File: src/rtl/traffic_cmd_pkg.sv
// Shared command/error encodings for the traffic command parser
// and the traffic_lights controller it feeds.
package traffic_cmd_pkg;

  localparam int FRAME_LEN = 3;

  typedef enum logic [2:0] {
    TURN_ON         = 3'd0,
    TURN_OFF        = 3'd1,
    SET_UNCONTR     = 3'd2,
    SET_GREEN_TIME  = 3'd3,
    SET_RED_TIME    = 3'd4,
    SET_YELLOW_TIME = 3'd5
  } cmd_type_t;

  typedef enum logic [1:0] {
    BAD_SYNC  = 2'd0,
    BAD_TYPE  = 2'd1,
    TIMEOUT   = 2'd2,
    ZERO_TIME = 2'd3
  } err_code_t;

  function automatic logic type_legal(
    input logic [2:0] t
  );
    return t <= 3'(SET_YELLOW_TIME);
  endfunction

  function automatic logic is_time_cmd(
    input logic [2:0] t
  );
    return t >= 3'(SET_GREEN_TIME) &&
           t <= 3'(SET_YELLOW_TIME);
  endfunction

endpackage

File: src/rtl/sat_counter.sv
// Saturating up-counter with synchronous clear.
module sat_counter #(
  parameter int W = 16
) (
  input  logic         clk,
  input  logic         clear,
  input  logic         inc,
  output logic [W-1:0] q
);

  always_ff @(posedge clk) begin
    if (clear) begin
      q <= '0;
    end else if (inc && q != '1) begin
      q <= q + 1'b1;
    end
  end

endmodule

File: src/rtl/traffic_cmd_parser.sv
// Assembles 3-byte host frames into single-cycle
// traffic_lights commands; bad or stalled frames are dropped.
module traffic_cmd_parser
  import traffic_cmd_pkg::*;
#(
  parameter int         TIMEOUT_CYCLES = 1000,
  parameter logic [3:0] SYNC_NIBBLE    = 4'hA,
  parameter int         CNT_W          = 16
) (
  input  logic             clk_i,
  input  logic             srst_i,
  input  logic [7:0]       byte_data_i,
  input  logic             byte_valid_i,
  output logic [2:0]       cmd_type_o,
  output logic [15:0]      cmd_data_o,
  output logic             cmd_valid_o,
  output logic             err_o,
  output logic [1:0]       err_code_o,
  output logic             busy_o,
  output logic [CNT_W-1:0] cmd_cnt_o,
  output logic [CNT_W-1:0] err_cnt_o
);

  typedef enum logic [1:0] {
    IDLE,
    HDR_OK,
    DATA_HI
  } state_t;

  localparam int IW = $clog2(TIMEOUT_CYCLES);
  localparam logic [IW-1:0] TO_LAST =
    IW'(TIMEOUT_CYCLES - 1);

  state_t        state;
  logic [IW-1:0] idle_cnt;
  logic [2:0]    typ;
  logic [7:0]    data_hi;

  logic        hdr_sync;
  logic        bad_sync;
  logic        bad_type;
  logic        hdr_good;
  logic [15:0] word;

  assign hdr_sync = byte_data_i[7:4] == SYNC_NIBBLE &&
                    !byte_data_i[3];
  assign bad_sync = !hdr_sync;
  assign bad_type = hdr_sync &&
                    !type_legal(byte_data_i[2:0]);
  assign hdr_good = hdr_sync &&
                    type_legal(byte_data_i[2:0]);
  assign word     = {data_hi, byte_data_i};

  always_ff @(posedge clk_i) begin
    if (!srst_i) begin
      state       <= IDLE;
      idle_cnt    <= '0;
      typ         <= '0;
      data_hi     <= '0;
      cmd_valid_o <= 1'b0;
      cmd_type_o  <= '0;
      cmd_data_o  <= '0;
      err_o       <= 1'b0;
      err_code_o  <= '0;
      busy_o      <= 1'b0;
    end else begin
      cmd_valid_o <= 1'b0;
      cmd_type_o  <= '0;
      cmd_data_o  <= '0;
      err_o       <= 1'b0;
      err_code_o  <= '0;
      unique case (state)
        IDLE: begin
          idle_cnt <= '0;
          if (byte_valid_i) begin
            unique case (1'b1)
              bad_sync: begin
                err_o      <= 1'b1;
                err_code_o <= BAD_SYNC;
              end
              bad_type: begin
                err_o      <= 1'b1;
                err_code_o <= BAD_TYPE;
              end
              hdr_good: begin
                typ    <= byte_data_i[2:0];
                state  <= HDR_OK;
                busy_o <= 1'b1;
              end
            endcase
          end
        end
        HDR_OK, DATA_HI: begin
          if (byte_valid_i) begin
            idle_cnt <= '0;
            if (state == HDR_OK) begin
              data_hi <= byte_data_i;
              state   <= DATA_HI;
            end else begin
              state  <= IDLE;
              busy_o <= 1'b0;
              // time settings of zero would stall the lights
              if (is_time_cmd(typ) && word == '0) begin
                err_o      <= 1'b1;
                err_code_o <= ZERO_TIME;
              end else begin
                cmd_valid_o <= 1'b1;
                cmd_type_o  <= typ;
                cmd_data_o  <= word;
              end
            end
          end else if (idle_cnt == TO_LAST) begin
            idle_cnt   <= '0;
            state      <= IDLE;
            busy_o     <= 1'b0;
            err_o      <= 1'b1;
            err_code_o <= TIMEOUT;
          end else begin
            idle_cnt <= idle_cnt + 1'b1;
          end
        end
        default: begin
          state  <= IDLE;
          busy_o <= 1'b0;
        end
      endcase
    end
  end

  sat_counter #(
    .W(CNT_W)
  ) u_cmd_cnt (
    .clk  (clk_i),
    .clear(!srst_i),
    .inc  (cmd_valid_o),
    .q    (cmd_cnt_o)
  );

  sat_counter #(
    .W(CNT_W)
  ) u_err_cnt (
    .clk  (clk_i),
    .clear(!srst_i),
    .inc  (err_o),
    .q    (err_cnt_o)
  );

endmodule

File: config.mk
export PLATFORM = asap7
export DESIGN_NAME = traffic_cmd_parser
export DESIGN_NICKNAME = d
export VERILOG_FILES = /design/src/rtl/traffic_cmd_pkg.sv /design/src/rtl/sat_counter.sv /design/src/rtl/traffic_cmd_parser.sv
export SDC_FILE = /design/constraint.sdc
export NUM_CORES = 1
export LEC_CHECK = 0
export BUFFER_PORTS_ARGS = -buffer_cell BUFx3_ASAP7_75t_R
export CORE_ASPECT_RATIO = 1.4
export CORE_UTILIZATION = 40
export CORNER = BC
export CTS_BUF_LIST = BUFx8_ASAP7_75t_R BUFx16f_ASAP7_75t_R
export DETAILED_ROUTE_END_ITERATION = 6
export GPL_ROUTABILITY_DRIVEN = 0
export SYNTH_ARGS = -nofsm -noshare
export SYNTH_HDL_FRONTEND = slang
export SYNTH_SLANG_ARGS = --single-unit
export TNS_END_PERCENT = 1
File: constraint.sdc
# times in ps, capacitances in fF
create_clock -name clk_i -period 220 [get_ports clk_i]
set_clock_uncertainty 20 [all_clocks]
set_input_delay 22 -clock clk_i [delete_from_list [all_inputs] [get_ports clk_i]]
set_output_delay 22 -clock clk_i [all_outputs]
set_load 1 [all_outputs]
==> impl_metrics.env, run 1 <==
export IMPL_grt_max_degree=26
export IMPL_ys_types=28
export IMPL_synth_top_area_cell="DFFHQNx1"
export IMPL_yosysMostFrequentCell="DFFHQNx1"
export IMPL_p_sw_uw=225
export IMPL_wire_per_inst_um=1.51
export IMPL_power_uw=987
export IMPL_drt_pass1_iterations=3
export IMPL_postPlaceCellArea_um2=61.0
export IMPL_synth_seq_cells=79
export IMPL_die_h_um=15.2
export IMPL_hold_viol=0
export IMPL_seqCellArea_um2=23.1
export IMPL_clk_latency_ps=41
export IMPL_fin_nets=525
export IMPL_diodes=0
export IMPL_cts_tree="done"
export IMPL_slew_viol_final=0
export IMPL_cts_root_buf="BUFx8"
export IMPL_num_fill_cells=679
export IMPL_power_frac_clock_pct=40.7
export IMPL_synth_warnings=1
export IMPL_multi_input_area_um2=23.1
export IMPL_ioPinCount=67
export IMPL_synthTopCellsByCount="79 x DFFHQNx1, 64 x INVx1, 29 x NAND2x1, 28 x NOR2x1, 27 x AND3x1"
export IMPL_cts_setup_buffers=0
export IMPL_num_vias=3549
export IMPL_async_reset_ff_share_pct=0
export IMPL_avgSynthCellArea_um2=0.129
export IMPL_drc=0
export IMPL_start_util_pct=41.2
export IMPL_crit_family="simple AND/OR/NAND/NOR gates"
export IMPL_dpl_worst_slack_ps=2.13
export IMPL_finalSetupViolCount=0
export IMPL_dp_hpwl_um=697
export IMPL_leakagePower_uw=0.0450
export IMPL_cts_max_level=3
export IMPL_crit_chain="OR3x1 -> OR4x1 -> OR4x1 -> XOR2x2 -> AND2x2"
export IMPL_min_path_type="in2reg"
export IMPL_wirelength_um=930
export IMPL_period_minus_slack_ps=213
export IMPL_max_freq_ghz=4.69
export IMPL_syn_area_um2=50.1
export IMPL_finish_utilization_pct=53.1
export IMPL_crit_arrival_ps=226
export IMPL_worst_slack_ps=6.73
export IMPL_yosysSeqAreaShare_pct=45.9
export IMPL_grt_pass1_vias=3522
export IMPL_crit_path_top_delay_cell="DFFHQNx1"
export IMPL_dieArea_um2=175
export IMPL_final_area_um2=64.7
export IMPL_dieWidth_um=11.5
export IMPL_syn_to_final_growth_pct=29.1
export IMPL_slowest_delay_ps=43
export IMPL_synthTopCellsByArea="DFFHQNx1 46%, INVx1 5.6%, NAND2x1 5.1%, NOR2x1 4.9%, AND3x1 4.7%"
export IMPL_synth_fp_nets=400
export IMPL_viasPerCell=5.77
export IMPL_crit_required_ps=233
export IMPL_clockBufferDepth=2
export IMPL_max_cap_violations=0
export IMPL_p_comb_share_pct=4.0
export IMPL_grt_usage_pct=6.72
export IMPL_period_share_pct=96.9
export IMPL_place_port_buffers=66
export IMPL_path_clk_slew_ps=13
export IMPL_drive_gt1_share_pct=40.7
export IMPL_cellInternalPower_uw=762
export IMPL_path_common_cell="OR4x1"
export IMPL_grt_ovfl_total=0
export IMPL_cts_buffers=9
export IMPL_synthCells=389
export IMPL_std_cell_rows=48
export IMPL_synth_top_flop_cell="DFFHQNx1"
export IMPL_drtIter0Drc=66
export IMPL_yosysTopAreaCellShare_pct=45.9
export IMPL_fp_coreArea_um2=122
export IMPL_ir_worst_vdd_uv=4260
export IMPL_clkSinkCount=79
export IMPL_cp_num_buf_inv=0
export IMPL_powerDensity_nw_per_um2=15300
export IMPL_status="finished clean"
export IMPL_tns_ps=0
export IMPL_swShare_pct=22.8
export IMPL_tightest_slew_ps=54.8
export IMPL_rsz0062_at_grt="false"
export IMPL_pwr_share_seq_pct=55.3
export IMPL_ant_nets=0
export IMPL_slew_headroom_pct=82.9
export IMPL_path_class="reg2reg"
export IMPL_cp_max_fo=6
export IMPL_cp_end_kind="flop"
export IMPL_crit_path_start_kind="flop"
export IMPL_grt_pass1_wl_mm=1.55
==> worst reg2reg max path, stage delays in order, from the launching register on <==
cell,delay [ps]
DFFHQNx1,43
OR3x1,31
OR4x1,38
OR4x1,34
XOR2x2,26
AND2x2,14
==> cells by family after synthesis <==
| family | share of synthesized area (%) |
|---|---|
| flip-flops | 45.9 |
| AO/OA/AOI/OAI | 12.0 |
| XOR/XNOR | 3.90 |
| buffers and inverters | 8.11 |
| AND/OR/NAND/NOR | 30.0 |
==> metal layers <==
metal	global-route usage, %	vias to the layer above	wire length (um)
M5	2.87	0	44
M1	-	1520	-
M7	0	-	0
M6	0	0	0
M2	13.3	1845	347
M3	14.5	134	490
M4	1.94	50	48
==> power by group through the flow <==
stage / logic [uW] / registers [uW] / clock network (uW)
2_1_floorplan: 18.2 / 563 / 0
3_3_place_gp: 32.7 / 563 / 0
3_5_place_dp: 32.6 / 563 / 0
4_1_cts: 39.6 / 546 / 409
5_1_grt: 41.2 / 545 / 423
6_report: 39.4 / 546 / 402
==> cell usage in the layout, fill, tap and decap left out, drive strengths merged <==
cell and instances:
INV 71, OR5 4, AND4 5, OR3 23
XOR2 3, BUF 138, NOR2 28, XNOR2 9
OAI21 13, AO21 14, NOR3 3, AND5 2
OR4 14, AND3 27, DFFHQN 79, NAND2 29
OA21 7, OA211 17, AND2 19, AOI21 5
OR2 9
==> worst paths after layout <==
kind | from | slack (ps) | cells after the start | endpoint
max | idle_cnt[2] | 7 | 5 | idle_cnt[8]
min | byte_valid_i | 2 | 5 | busy_o
max reg2reg | idle_cnt[2] | 7 | 5 | idle_cnt[8]
min reg2reg | data_hi[2] | 20 | 1 | cmd_data_o[10]
==> through the flow <==
| stage | hold slack (ps) | cells |
|---|---|---|
| global route | 1.55 | 615 |
| detailed placement | 18.5 | 577 |
| floorplan | 1.46 | 389 |
| finish | 2.20 | 615 |
| global placement | 18.5 | 577 |
| CTS | 0.736 | 615 |
==> state kept, by name, indices dropped and copies added (netlist names), 2 cells and up <==
register     cells
err_code_o       2
u_cmd_cnt.q     16
cmd_type_o       3
idle_cnt        10
cmd_data_o      16
state            2
typ              3
u_err_cnt.q     16
data_hi          8
==> area by class of cell <==
type	count	area share (%)
Inverter	64	4.33
Clock buffer	9	2.43
Clock inverter	7	0.743
Tap cell	96	4.33
Sequential cell	79	35.6
Timing Repair Buffer	129	16.9
Multi-Input combinational cell	231	35.6
==> repair_timing <==
item | 4_1_cts | 5_1_grt
hold buffers | 22 | 0
endpoints found under the hold margin | 26 | 0
resized for setup | 0 | 1
endpoints found under the setup margin | 0 | 1
No activity file was read; power rests on OpenSTA's default activity.
==> run 2, diff against run 1 <==
--- a/config.mk
+++ b/config.mk
@@ -7,7 +7,7 @@
 export LEC_CHECK = 0
 export BUFFER_PORTS_ARGS = -buffer_cell BUFx3_ASAP7_75t_R
 export CORE_ASPECT_RATIO = 1.4
-export CORE_UTILIZATION = 40
+export CORE_UTILIZATION = 25
 export CORNER = BC
 export CTS_BUF_LIST = BUFx8_ASAP7_75t_R BUFx16f_ASAP7_75t_R
 export DETAILED_ROUTE_END_ITERATION = 6
==> run 2 against run 1 <==
Compared with the run above: via count increased by 2.2%; first-iteration DRC count decreased by 20%; wire length grew 9.9%; clock-buffer cell count up 4; non-clock buffer count is 2 lower; sequential cell count did not move; die area increased by 50%; total power grew 14%; critical path depth grew 2; critical path type unchanged; critical endpoint is now cmd_data_o[6]; largest power group unchanged.
==> impl_metrics.env, run 2 (synthesized netlist as in run 1, its figures left out) <==
export IMPL_status="finished clean"
export IMPL_grt_ovfl_total=0
export IMPL_cts_root_buf="BUFx8"
export IMPL_tightest_slew_ps=65.3
export IMPL_postPlaceCellArea_um2=61.8
export IMPL_cts_buffers=9
export IMPL_grt_pass1_wl_mm=1.67
export IMPL_path_clk_slew_ps=13
export IMPL_final_cell_mix="107 x BUFx3, 78 x DFFHQNx1, 65 x INVx1, 29 x NAND2x1, 28 x NOR2x1"
export IMPL_rsz0062_at_grt="false"
export IMPL_finalSetupViolCount=0
export IMPL_num_vias=3628
export IMPL_die_h_um=18.8
export IMPL_grt_usage_pct=4.93
export IMPL_post_cts_resize_count=0
export IMPL_layout_commonest_cell="BUFx3"
export IMPL_top_layer="M5"
export IMPL_cts_tree="done"
export IMPL_grt_max_degree=38
export IMPL_cts_hold_buf=20
export IMPL_place_port_buffers=66
export IMPL_path_class="reg2reg"
export IMPL_max_cap_violations=0
export IMPL_clkSinkCount=79
export IMPL_drt_pass1_iterations=3
export IMPL_min_path_type="in2reg"
export IMPL_powerDensity_nw_per_um2=17000
export IMPL_ant_nets=0
export IMPL_hold_ws_ps=1.13
export IMPL_cp_end_kind="flop"
export IMPL_wire_per_inst_um=1.60
export IMPL_leakagePower_uw=0.0457
export IMPL_power_uw=1120
export IMPL_fp_coreArea_um2=197
export IMPL_final_area_um2=66.1
export IMPL_dieWidth_um=14.0
export IMPL_crit_required_ps=237
export IMPL_worstRegToRegCells=7
export IMPL_cts_max_level=3
export IMPL_drc=0
export IMPL_ir_worst_vdd_uv=4580
export IMPL_top_regs="cmd_data_o x16, u_cmd_cnt.q x16, u_err_cnt.q x16"
export IMPL_cp_max_fo=7
export IMPL_std_cell_rows=61
export IMPL_viasPerCell=5.68
export IMPL_max_freq_ghz=4.70
export IMPL_start_util_pct=25.5
export IMPL_clockBufferDepth=2
export IMPL_drive_gt1_share_pct=40.2
export IMPL_slew_viol_final=0
export IMPL_period_minus_slack_ps=213
export IMPL_finish_utilization_pct=33.7
export IMPL_crit_path_start_kind="flop"
export IMPL_clk_latency_ps=42
export IMPL_worst_hold_path_num_cells=4
export IMPL_period_share_pct=96.8
export IMPL_dieArea_um2=262
export IMPL_crit_arrival_ps=230
export IMPL_hold_viol=0
export IMPL_grt_pass1_vias=3642
export IMPL_dp_hpwl_um=769
export IMPL_wirelength_mm=1.02
export IMPL_slew_headroom_pct=79.6
export IMPL_wl_m4_um=64
export IMPL_wl_m2_um=367
export IMPL_ioPinCount=67
export IMPL_cts_setup_buffers=0
export IMPL_fin_nets=523
export IMPL_diodes=0
export IMPL_tns_ps=0
export IMPL_syn_to_final_growth_pct=31.9
export IMPL_wl_m3_um=538
export IMPL_drtIter0Drc=53
==> run 2: cell types whose count changed in the layout (fill, tap and decap cells not counted), sizes merged <==
| cell | change |
|---|---|
| BUF | +2 |
| INV | -4 |
==> run 2: per-layer routing <==
layer / up-vias / track usage [%]
M1: 1517 / -
M2: 1920 / 9.02
M3: 138 / 11.0
M4: 53 / 1.87
M5: 0 / 2.06
M6: 0 / 0
M7: - / 0
==> run 2: worst max-delay path: stages (launching register included) <==
cell and delay (ps):
DFFHQNx1 40, AND4x1 23, AND5x1 33, AND4x1 23, OR2x2 15, INVx1 19, AND2x2 22, BUFx2 13
==> run 2: final timing paths <==
path	from	end	slack, ps
setup / recovery	data_hi[5]	cmd_data_o[6]	7
setup reg to reg	data_hi[5]	cmd_data_o[6]	7
hold reg to reg	u_err_cnt.q[12]	u_err_cnt.q[12]	20
hold / removal	byte_data_i[5]	cmd_data_o[5]	1
==> run 2: cell type report <==
type,count,area (um^2)
Tap cell,122,3.56
Sequential cell,79,23.1
Clock buffer,13,2.71
Inverter,64,2.80
Fill cell,932,130
Clock inverter,3,0.175
Multi-Input combinational cell,231,23.0
Timing Repair Buffer,127,10.8
==> run 2: power by group <==
part / total [uW] / internal [uW] / switching, uW
registers: 546 / 544 / 1.90
logic: 40.4 / 19.5 / 20.8
clock network: 539 / 332 / 207
==> run 2: stage by stage <==
step	instances	setup slack, ps
global route	639	1.35
detailed placement	603	6.47
finish	639	7.05
floorplan	389	0.969
CTS	639	6.55
global placement	603	10.1
==> run 3, diff against run 2 <==
--- a/config.mk
+++ b/config.mk
@@ -5,7 +5,8 @@
 export SDC_FILE = /design/constraint.sdc
 export NUM_CORES = 1
 export LEC_CHECK = 0
-export BUFFER_PORTS_ARGS = -buffer_cell BUFx3_ASAP7_75t_R
+export BUFFER_PORTS_ARGS = -buffer_cell BUFx4_ASAP7_75t_R
+export CAP_MARGIN = 15
 export CORE_ASPECT_RATIO = 1.4
 export CORE_UTILIZATION = 25
 export CORNER = BC
==> run 3 against run 2 <==
Compared with the run above: setup slack gained 6.0 ps; sequential power is essentially flat; die area is the same; utilization grew 0.13 points; clock-buffer cell count shrank 4; first-iteration DRC count shrank 30%; critical path depth shrank 2; cell area grew 0.40%; sequential cell count is the same; clock power shrank 25%; wire length shrank 3.5%; largest power group unchanged.
==> impl_metrics.env, run 3 (synthesized netlist as in run 1, its figures left out) <==
export IMPL_status="finished clean"
export IMPL_crit_path_start_kind="flop"
export IMPL_hold_viol=0
export IMPL_hold_ws_ps=2.32
export IMPL_die_h_um=18.8
export IMPL_crit_required_ps=236
export IMPL_min_path_type="in2reg"
export IMPL_cp_max_fo=9
export IMPL_crit_path_top_delay_cell="DFFHQNx1"
export IMPL_cts_hold_buf=19
export IMPL_max_cap_violations=0
export IMPL_ioPinCount=67
export IMPL_cts_buffers=9
export IMPL_top_regs="cmd_data_o x16, u_cmd_cnt.q x16, u_err_cnt.q x16"
export IMPL_std_cell_rows=61
export IMPL_wl_m4_um=68
export IMPL_final_area_um2=66.4
export IMPL_seqCellArea_um2=23.1
export IMPL_fp_coreArea_um2=197
export IMPL_dp_hpwl_um=762
export IMPL_wirelength_um=986
export IMPL_viasPerCell=5.70
export IMPL_grt_ovfl_total=0
export IMPL_dieArea_um2=262
export IMPL_start_util_pct=25.5
export IMPL_worstRegToRegCells=5
export IMPL_top_layer="M5"
export IMPL_finalSetupViolCount=0
export IMPL_dieWidth_um=14.0
export IMPL_wl_m3_um=515
export IMPL_grt_max_degree=29
export IMPL_period_minus_slack_ps=207
export IMPL_wire_per_inst_um=1.54
export IMPL_grt_pass1_wl_mm=1.64
export IMPL_num_fill_cells=962
export IMPL_path_clk_slew_ps=14
export IMPL_cts_max_level=3
export IMPL_cp_end_kind="flop"
export IMPL_num_vias=3647
export IMPL_grt_usage_pct=4.79
export IMPL_drc=0
export IMPL_clk_latency_ps=42
export IMPL_period_share_pct=94.1
export IMPL_worstHoldStart="byte_data_i[2]"
export IMPL_cts_setup_buffers=0
export IMPL_ir_worst_vdd_uv=3780
export IMPL_cts_tree="done"
export IMPL_crit_chain="OR4x1 -> OR5x1 -> NAND2x1 -> AOI21x1 -> AND2x2"
export IMPL_place_port_buffers=66
export IMPL_slowest_delay_ps=45
export IMPL_multi_input_area_um2=23.0
export IMPL_slew_viol_final=0
export IMPL_max_freq_ghz=4.83
export IMPL_crit_path_end="idle_cnt[0]"
export IMPL_tightest_slew_ps=55.8
export IMPL_diodes=0
export IMPL_drtIter0Drc=37
export IMPL_grt_pass1_vias=3720
export IMPL_post_cts_resize_count=0
export IMPL_rsz0062_at_grt="false"
export IMPL_wl_m2_um=357
export IMPL_r2r_slack_ps=13
export IMPL_path_class="reg2reg"
export IMPL_worst_hold_path_num_cells=3
export IMPL_worstReg2RegEnd="idle_cnt[0]"
export IMPL_cts_root_buf="BUFx8"
export IMPL_ant_nets=0
export IMPL_drt_pass1_iterations=4
export IMPL_drive_gt1_share_pct=40.3
export IMPL_crit_arrival_ps=223
export IMPL_final_cell_mix="78 x DFFHQNx1, 66 x BUFx4, 65 x INVx1, 41 x BUFx3, 29 x NAND2x1"
export IMPL_postPlaceCellArea_um2=62.8
export IMPL_clkSinkCount=79
export IMPL_slew_headroom_pct=82.6
export IMPL_layout_commonest_cell="DFFHQNx1"
export IMPL_tns_ps=0
export IMPL_syn_to_final_growth_pct=32.5
export IMPL_powerDensity_nw_per_um2=14900
export IMPL_leakagePower_uw=0.0452
export IMPL_fin_nets=525
export IMPL_clockBufferDepth=2
export IMPL_crit_start="idle_cnt[7]"
export IMPL_r2r_start="idle_cnt[7]"
==> run 3: changes by cell type in the layout (fill, tap and decap cells not counted), moves of 2 or more <==
cell     previous run  this run
BUFx2              20        22
BUFx3             107        41
BUFx4               0        66
BUFx16f             3         0
==> run 3: power by group <==
group | leakage [uW] | switching (uW) | internal (uW)
clock network | 0.00170 | 205 | 200
registers | 0.0131 | 1.94 | 544
logic | 0.0305 | 20.5 | 21.3
==> run 3: critical path: cells and delay by family, from the launching register on <==
kind             cells  cell delay (ps)
AND/OR/NAND/NOR      4              112
AO/OA/AOI/OAI        1               23
flip-flops           1               45
==> run 3: area by class of cell <==
type                       count  share of cell area (%)
sequential                    79                    34.7
multi-input combinational    231                    34.7
timing repair buffer         129                    18.0
tap                          122                    5.36
inverter                      64                    4.22
clock buffer                   9                    2.37
clock inverter                 6                   0.703
==> run 3: metal layers <==
metal | up-vias | global-route usage [%]
M1 | 1519 | -
M7 | - | 0
M3 | 142 | 10.4
M6 | 0 | 0
M2 | 1930 | 8.96
M4 | 56 | 2.00
M5 | 0 | 1.90
==> run 3: how the worst min path moves through the flow <==
stage                                 end  slack [ps]
after global routing           data_hi[2]           1
after floorplan             cmd_data_o[1]           1
after detailed placement  u_err_cnt.q[12]          20
final                          data_hi[2]           2
after global placement    u_err_cnt.q[12]          19
after CTS                      data_hi[0]         0.6
==> run 3: stage by stage <==
stage | util [%] | total power (uW) | cells | setup WS, ps
final | 33.8 | 992 | 640 | 13.1
after global routing | 33.8 | 1020 | 640 | 6.42
after CTS | 33.7 | 998 | 637 | 12.8
after detailed placement | 31.9 | 598 | 603 | 8.63
after global placement | 31.9 | 597 | 603 | 10.1
after floorplan | - | 581 | 389 | 0.969
